**config.mk**
```make
export PLATFORM = asap7
export DESIGN_NAME = rcu_seq
export DESIGN_NICKNAME = d
export VERILOG_FILES = /design/src/rtl/rcu_pkg.sv /design/src/rtl/rcu_seq.sv
export SDC_FILE = /design/constraint.sdc
export NUM_CORES = 1
export LEC_CHECK = 0
export BUFFER_PORTS_ARGS = -buffer_cell BUFx2_ASAP7_75t_R
export CAP_MARGIN = 20
export CORE_MARGIN = 1.2
export CORE_UTILIZATION = 40
export CORNER = TC
export DETAILED_ROUTE_END_ITERATION = 7
export SLEW_MARGIN = 20
export SYNTH_ARGS = -nofsm -noshare
export SYNTH_HDL_FRONTEND = slang
export SYNTH_SLANG_ARGS = --single-unit
export TNS_END_PERCENT = 50
```
**constraint.sdc**
```tcl
# times in ps, capacitances in fF
create_clock -name EXTCLK -period 315 [get_ports EXTCLK]
set_input_delay 63 -clock EXTCLK [delete_from_list [all_inputs] [get_ports EXTCLK]]
set_output_delay 63 -clock EXTCLK [all_outputs]
set_load 2 [all_outputs]
```
**src/rtl/rcu_pkg.sv**
```systemverilog
// -----------------------------------------------------------------------------
// rcu_pkg
// Shared definitions for the reset/clock sequencer: the sequencer state
// encoding, reset-cause codes, the per-state output decode and a small
// constant helper used for counter sizing.
// -----------------------------------------------------------------------------
package rcu_pkg;

   typedef enum logic [2:0] {
      HOLD   = 3'd0,
      PRECLK = 3'd1,
      RUN    = 3'd2,
      DRAIN  = 3'd3,
      SLEEP  = 3'd4
   } rcu_state_e;

   localparam logic [1:0] CAUSE_POR = 2'b01;
   localparam logic [1:0] CAUSE_SW  = 2'b10;
   localparam logic [1:0] CAUSE_WDT = 2'b11;

   typedef struct packed {
      logic rsten;
      logic clken;
      logic sleep_ack;
   } rcu_out_t;

   // Output levels presented to the RCU while sitting in a given state.
   function automatic rcu_out_t decode_out(input rcu_state_e s);
      rcu_out_t o;
      case (s)
         HOLD:    o = '{rsten: 1'b0, clken: 1'b0, sleep_ack: 1'b0};
         PRECLK:  o = '{rsten: 1'b0, clken: 1'b1, sleep_ack: 1'b0};
         RUN:     o = '{rsten: 1'b1, clken: 1'b1, sleep_ack: 1'b0};
         DRAIN:   o = '{rsten: 1'b1, clken: 1'b1, sleep_ack: 1'b0};
         SLEEP:   o = '{rsten: 1'b1, clken: 1'b0, sleep_ack: 1'b1};
         default: o = '{rsten: 1'b0, clken: 1'b0, sleep_ack: 1'b0};
      endcase
      return o;
   endfunction

   function automatic int max2(input int a, input int b);
      return (a > b) ? a : b;
   endfunction

endpackage

```
**src/rtl/rcu_seq.sv**
```systemverilog
// -----------------------------------------------------------------------------
// rcu_seq
// Reset/clock sequencer feeding the RCU. Brings the system up in order
// (clock gated with reset held, then clock running with reset held, then
// reset released), handles handshaked entry to / exit from clock-gated
// sleep, services software reset requests and records the last reset cause.
//
// Parameters:
//   RST_HOLD_CYCLES  cycles in HOLD (clock gated, reset asserted), >= 1
//   CLK_PRE_CYCLES   cycles in PRECLK (clock running, reset asserted), >= 1
//   WDT_CYCLES       drain watchdog timeout, only used with RCU_SEQ_WDT_EN
//
// Ports:
//   EXTCLK     in   free-running clock, all state changes on its rising edge
//   EXTRST     in   asynchronous active-high reset
//   swrst_req  in   software reset request (level or pulse)
//   sleep_req  in   sleep request (level)
//   core_idle  in   core has no outstanding activity
//   wake       in   wake event
//   rsten      out  reset enable to RCU (0 = hold system in reset)
//   clken      out  clock enable to RCU (0 = gate system clock)
//   sleep_ack  out  high while in SLEEP
//   rst_cause  out  last reset cause: 01 POR, 10 SW, 11 WDT
//
// Build option:
//   RCU_SEQ_WDT_EN  when defined, DRAIN is bounded by a watchdog that forces
//                   a reset (cause 11) if the core never reports idle.
// -----------------------------------------------------------------------------
module rcu_seq
   import rcu_pkg::*;
#(
   parameter int RST_HOLD_CYCLES = 16,
   parameter int CLK_PRE_CYCLES  = 4,
   parameter int WDT_CYCLES      = 1024
) (
   input  logic       EXTCLK,
   input  logic       EXTRST,
   input  logic       swrst_req,
   input  logic       sleep_req,
   input  logic       core_idle,
   input  logic       wake,
   output logic       rsten,
   output logic       clken,
   output logic       sleep_ack,
   output logic [1:0] rst_cause
);

`ifdef RCU_SEQ_WDT_EN
   localparam int WDT_SPAN = WDT_CYCLES;
`else
   // Watchdog not built: the timeout contributes nothing to counter sizing.
   localparam int WDT_SPAN = (WDT_CYCLES >= 1) ? 1 : 1;
`endif

   localparam int CNT_MAX = max2(max2(RST_HOLD_CYCLES, CLK_PRE_CYCLES), WDT_SPAN);
   localparam int CNT_W   = (CNT_MAX > 1) ? $clog2(CNT_MAX) : 1;

   localparam logic [CNT_W-1:0] HOLD_LAST = CNT_W'(RST_HOLD_CYCLES - 1);
   localparam logic [CNT_W-1:0] PRE_LAST  = CNT_W'(CLK_PRE_CYCLES - 1);
`ifdef RCU_SEQ_WDT_EN
   localparam logic [CNT_W-1:0] WDT_LAST  = CNT_W'(WDT_CYCLES - 1);
`endif

   rcu_state_e       state;
   rcu_state_e       state_nxt;
   logic [CNT_W-1:0] cnt;
   logic [CNT_W-1:0] cnt_nxt;
   logic [1:0]       cause_nxt;
   logic             count_en;
   logic             restart;
   rcu_out_t         out_nxt;

   // Next-state, counter and cause selection; swrst_req has top priority,
   // then the watchdog, then the ordinary transitions.
   always_comb begin
      state_nxt = state;
      cause_nxt = rst_cause;
      count_en  = 1'b0;
      restart   = 1'b0;
      case (state)
         HOLD: begin
            // A request during HOLD is remembered but the hold always completes.
            if (swrst_req) begin
               cause_nxt = CAUSE_SW;
            end else begin
               cause_nxt = rst_cause;
            end
            if (cnt == HOLD_LAST) begin
               state_nxt = PRECLK;
            end else begin
               count_en = 1'b1;
            end
         end
         PRECLK: begin
            if (swrst_req) begin
               // Re-requests restart the pre-release window.
               restart   = 1'b1;
               cause_nxt = CAUSE_SW;
            end else if (cnt == PRE_LAST) begin
               state_nxt = RUN;
            end else begin
               count_en = 1'b1;
            end
         end
         RUN: begin
            if (swrst_req) begin
               state_nxt = PRECLK;
               cause_nxt = CAUSE_SW;
            end else if (sleep_req) begin
               state_nxt = DRAIN;
            end else begin
               state_nxt = RUN;
            end
         end
         DRAIN: begin
            if (swrst_req) begin
               state_nxt = PRECLK;
               cause_nxt = CAUSE_SW;
`ifdef RCU_SEQ_WDT_EN
            end else if ((cnt == WDT_LAST) && !core_idle) begin
               // Idle on the timeout cycle still wins and enters SLEEP below.
               state_nxt = PRECLK;
               cause_nxt = CAUSE_WDT;
`endif
            end else if (!sleep_req) begin
               state_nxt = RUN;
            end else if (core_idle) begin
               state_nxt = SLEEP;
            end else begin
`ifdef RCU_SEQ_WDT_EN
               count_en = 1'b1;
`else
               count_en = 1'b0;
`endif
            end
         end
         SLEEP: begin
            if (swrst_req) begin
               state_nxt = PRECLK;
               cause_nxt = CAUSE_SW;
            end else if (wake || !sleep_req) begin
               state_nxt = RUN;
            end else begin
               state_nxt = SLEEP;
            end
         end
         default: begin
            state_nxt = HOLD;
            cause_nxt = CAUSE_POR;
         end
      endcase

      // The shared counter clears on every state change or PRECLK restart.
      if (restart || (state_nxt != state)) begin
         cnt_nxt = '0;
      end else if (count_en) begin
         cnt_nxt = cnt + CNT_W'(1);
      end else begin
         cnt_nxt = cnt;
      end

      out_nxt = decode_out(state_nxt);
   end

   // State, counter, cause and registered output decode.
   always_ff @(posedge EXTCLK or posedge EXTRST) begin
      if (EXTRST) begin
         state     <= HOLD;
         cnt       <= '0;
         rsten     <= 1'b0;
         clken     <= 1'b0;
         sleep_ack <= 1'b0;
         rst_cause <= CAUSE_POR;
      end else begin
         state     <= state_nxt;
         cnt       <= cnt_nxt;
         rsten     <= out_nxt.rsten;
         clken     <= out_nxt.clken;
         sleep_ack <= out_nxt.sleep_ack;
         rst_cause <= cause_nxt;
      end
   end

endmodule

```
=== Word-level counts from Yosys, hierarchy flattened ===
Cells that the tools add are included.
Widths: inputs -> output; s select.

* Register bits: 12
* Input port bits: 6
* Output and inout bits: 5
* Logic and storage cells: 48

* Reduce and logical (&&, ||, !) cells: 7
* Add/subtract/negate cells: 1
* Eq/ne operators: 12
* Multiplexer cells: 22

{| class="wikitable"
|+ Operator list
! kind !! count
|-
| $mux 3 || 8
|-
| $pmux 3 s5 || 1
|-
| $eq 3x2->1 const B || 4
|-
| $pmux 3 s3 || 1
|-
| $mux 4 || 2
|-
| $eq 3x1->1 const B || 2
|-
| $eq 3x3->1 const B || 2
|-
| $mux 1 || 6
|-
| $mux 2 || 3
|-
| $reduce_or 5->1 || 1
|-
| $add 4x1->4 const B || 1
|-
| $eq 4x2->1 const B || 1
|-
| $eq 4x4->1 const B || 1
|-
| $logic_not 3->1 || 1
|-
| $ne 3x3->1 || 1
|-
| $logic_or 1x1->1 || 2
|-
| $ne 2x1->1 const B || 1
|-
| $pmux 1 s2 || 1
|-
| $reduce_bool 2->1 || 1
|-
| $reduce_or 2->1 || 1
|-
| $logic_not 1->1 || 1
|}

=== Longest topological paths before layout ===
* Word-level depth: 8
* Gate-level depth with buffers: 7
* Depth with buffers taken out: 6

=== Least setup slack after synthesis ===
OpenSTA, ideal clock, no wires.

* Kind: input to register
* Start: input swrst_req
* End: register cnt[3]
* Buffers on the path: 1
* Slack: 50.7 ps
* Required time: 286.4 ps
* Arrival time: 235.7 ps
* Library setup time: 28.6 ps
* Stages: 7
* Path through: BUFx3 > INVx1 > AO21x1 > AO221x1 > OAI22x1 > AO221x2 > AOI211x1

* Cells in the longest elaborated chain, start to end: 5
* Elaborated cells between the ends (all ways): 13
* Those cells by class: eq/ne (1); mux (10); reduce/logical (2)

{| class="wikitable"
|+ RTL lines
! element !! line !! text
|-
| start, declared || rcu_seq.sv:38 || <nowiki>input logic swrst_req,</nowiki>
|-
| $mux 3 (tied with other cells) || rcu_seq.sv:138 || <nowiki>if (swrst_req) begin</nowiki>
|-
| $pmux 3 s5 || rcu_seq.sv:80 || <nowiki>case (state)</nowiki>
|-
| $ne 3x3->1 || rcu_seq.sv:154 || <nowiki>if (restart || (state_nxt != state)) begin</nowiki>
|-
| $logic_or 1x1->1 || rcu_seq.sv:154 ||
|-
| $mux 4 or $reduce_bool 2->1 (tied branches) || - ||
|-
| end signal, assigned || rcu_seq.sv:176 || <nowiki>cnt <= cnt_nxt;</nowiki>
|-
| end, declared || rcu_seq.sv:66 || <nowiki>logic [CNT_W-1:0] cnt;</nowiki>
|}

Several ways; a longest one is shown, not always the timed one.
A chain may end at the register's enable or synchronous reset.

==> results_dict.tcl <==
set metrics [dict create \
    synthToLayoutAreaGrowth_pct 20.3 \
    postSynthAreaPerCell_sq_um 0.134 \
    final_layout_size_suffix_gt1_frac 0.310 \
    grt_max_degree 12 \
    timing.setup.tns_ps 0 \
    cts_tree "done" \
    synth-seq-cells 11 \
    cap_violations 0 \
    p_leak_nw 9.08 \
    min_to "rst_cause[0]" \
    synth_ff_type "DFFASRHQNx1" \
    pwr_density_cell_nw_per_um2 12900 \
    synth_area_sq_um 10.6 \
    run_status "complete, no violations" \
    worst_clock_skew_ps 3.32 \
    critPathCaptureType "flip-flop" \
    synth_area_leaders "DFFASRHQNx1, INVx1, OR4x1" \
    avgViaCountPerCell 5.43 \
    numCtsBuffers 3 \
    cp_data_required_time_ps 338 \
    die-area_sq_um 56.9 \
    period_needed_ps 263 \
    dp_hpwl_um 134 \
    drt_iter0_drc 49 \
    grt_pass1_wl_um 306 \
    postCtsSetupBuffers 0 \
    dr_wl_m3_um 74 \
    power.total_mw 0.164 \
    finalCritPeriodShare 0.836 \
    reg2reg_slack_ps 52 \
    wl_per_cell_um 1.26 \
    dr_total_vias 738 \
    cts_root_buffer "BUFx2" \
    initial_core_util 0.428 \
    r2r-end "cnt[3]" \
    holdCritPathClass "primary input to flip-flop" \
    cts_hold_buffers 0 \
    h-tree-depth 1 \
    first_pass_iters 3 \
    relSlewSlack 0.700 \
    postPlaceCellArea_sq_um 12.4 \
    min_from "swrst_req" \
    crit_arrival_ps 286 \
    regArea_sq_um 4.17 \
    clkSinkCount 11 \
    core-area_sq_um 24.7 \
    final_hold_viol_count 0 \
    grt_use_total 0.0414 \
    ant_nets 0 \
    die_y_um 7.54 \
    ys_seq_area_frac 0.394 \
    max-vdd-ir-drop_mv 5.17 \
    nets 107 \
    clock.fmax_ghz 3.80 \
    multi_input_area_sq_um 5.12 \
    clockBufferDepth 2 \
    stdcell_area_sq_um 12.7 \
    clkLatencyLatePin_ps 41 \
    ios 11 \
    drcViolationCount 0 \
    critical_path.startpoint_type "flip-flop" \
    first_global_vias 674 \
    yosysUniqueCellTypes 27 \
    wl_m2_um 76 \
    antenna_cells 0 \
    nFillCells 139 \
    wl_m4_um 9 \
    cts.clk_slew.worst_paths_ps 23 \
    finalMaxSlewViolations 0 \
    cts_resized 0 \
    worst_pin_slew_ps 96.0 \
    reg2reg_depth 6 \
    syn-instance-count 79 \
    cp_max_fo 6 \
    synth.largest_area_cell "DFFASRHQNx1" \
    die_x_um 7.54 \
    rows 18 \
    yosys_warnings 1 \
    drt_wl_total_um 171 \
    worstReg2RegStart "sleep_ack" \
    setup_viol 0 \
    gp_congestion 0.487 \
    port_buffers 10 \
    netlist.area_leader.share 0.394 \
    grt-ovfl-total 0 \
    rsz0062_at_grt "no" \
    path_class "flip-flop to flip-flop" \
    holdPathStages 2 \
    synthArstFlopShare 1.00 \
]
==> registers in the layout, indices dropped and copies added, names as in the netlist <==
| name | flops |
|---|---|
| rst_cause | 2 |
| sleep_ack | 1 |
| rsten | 1 |
| clken | 1 |
| state | 2 |
| cnt | 4 |
==> per-layer routing <==
| metal | track usage | vias to the layer above | part of all wire |
|---|---|---|---|
| M4 | 0.0136 | 8 | 0.053 |
| M7 | 0 | - | 0 |
| M3 | 0.0668 | 27 | 0.43 |
| M5 | 0.0287 | 0 | 0.058 |
| M1 | - | 300 | - |
| M6 | 0 | 0 | 0 |
| M2 | 0.0969 | 403 | 0.44 |
==> how the worst max path moves through the flow <==
stage | startpoint | endpoint | slack [ps] | depth (start not counted)
floorplan | swrst_req | cnt[3] | 51 | 7
global placement | swrst_req | cnt[3] | 36 | 7
detailed placement | swrst_req | cnt[3] | 33 | 7
CTS | sleep_ack | cnt[3] | 50 | 6
global route | cnt[0] | cnt[3] | 39 | 5
finish | sleep_ack | cnt[3] | 52 | 6
==> stage by stage <==
| stage | worst slack, ps | utilization | hold slack, ps | std cells |
|---|---|---|---|---|
| after floorplan | 50.7 | - | 55.5 | 89 |
| after global placement | 36.1 | 0.504 | 57.9 | 132 |
| after detailed placement | 33.5 | 0.504 | 57.8 | 132 |
| after CTS | 50.0 | 0.515 | 38.9 | 136 |
| after global routing | 39.4 | 0.515 | 39.0 | 136 |
| final | 51.8 | 0.515 | 39.2 | 136 |
==> worst max-delay path, stage by stage (launching register included) <==
cell,delay [ps]
DFFASRHQNx1,86
INVx4,16
OA211x2,41
OAI22x1,15
AOI21x1,20
AO221x2,48
AOI211x1,18
==> synthesized netlist by cell type, types with 2 or more instances <==
cell         count
BUFx3            2
AND4x1           3
OA211x2          2
OAI21x1          2
BUFx6f           2
OAI22x1          2
AOI211x1         2
AND2x2           4
OR4x1            4
OR3x1            3
AO21x1           4
AO221x2          2
INVx1           14
DFFASRHQNx1     11
OA21x2           3
NOR2x1           4
OR2x4            2
NAND2x1          4
==> cells by family (layout without fill, tap and decap cells) <==
logic type,Yosys count,count (layout),synth area share
xor gates and xnor gates,1,1,0.0152
DFF,11,11,0.394
AOI/OAI and AO/OA,21,21,0.247
buffers and inverters,20,31,0.117
other,1,11,0.00414
and+or+nand+nor,25,25,0.222
==> area by class of cell <==
class / instances / area share
inverters: 15 / 0.0550
clock buffers: 4 / 0.0229
well taps: 36 / 0.0826
flip-flops and latches: 11 / 0.328
repair buffers: 12 / 0.0711
tie cells: 11 / 0.0378
multi-input cells: 47 / 0.403
==> where the power goes <==
group          switching [mW]  internal [mW]  leakage, nW
logic                  0.0353         0.0351         7.05
clock network          0.0141         0.0129        0.273
registers              0.0169         0.0494         1.75
==> cells in the final DEF, fill, tap and decap left out <==
cell / synthesis / routed
INVx1: 14 / 14
BUFx2: 1 / 14
DFFASRHQNx1: 11 / 11
TIEHIx1: 1 / 11
OR4x1: 4 / 4
NAND2x1: 4 / 4
AND2x2: 4 / 4
AO21x1: 4 / 4
NOR2x1: 4 / 4
AND4x1: 3 / 3
OR3x1: 3 / 3
OA21x2: 3 / 3
OA211x2: 2 / 2
OAI22x1: 2 / 2
AO221x2: 2 / 2
OAI21x1: 2 / 2
AOI211x1: 2 / 2
OR2x4: 2 / 2
BUFx3: 2 / 2
AND3x1: 1 / 1
AOI22x1: 1 / 1
XNOR2x2: 1 / 1
INVx4: 1 / 1
AOI21x1: 1 / 1
AO221x1: 1 / 1
AO32x1: 1 / 1
(Power assumes the default switching activity.)
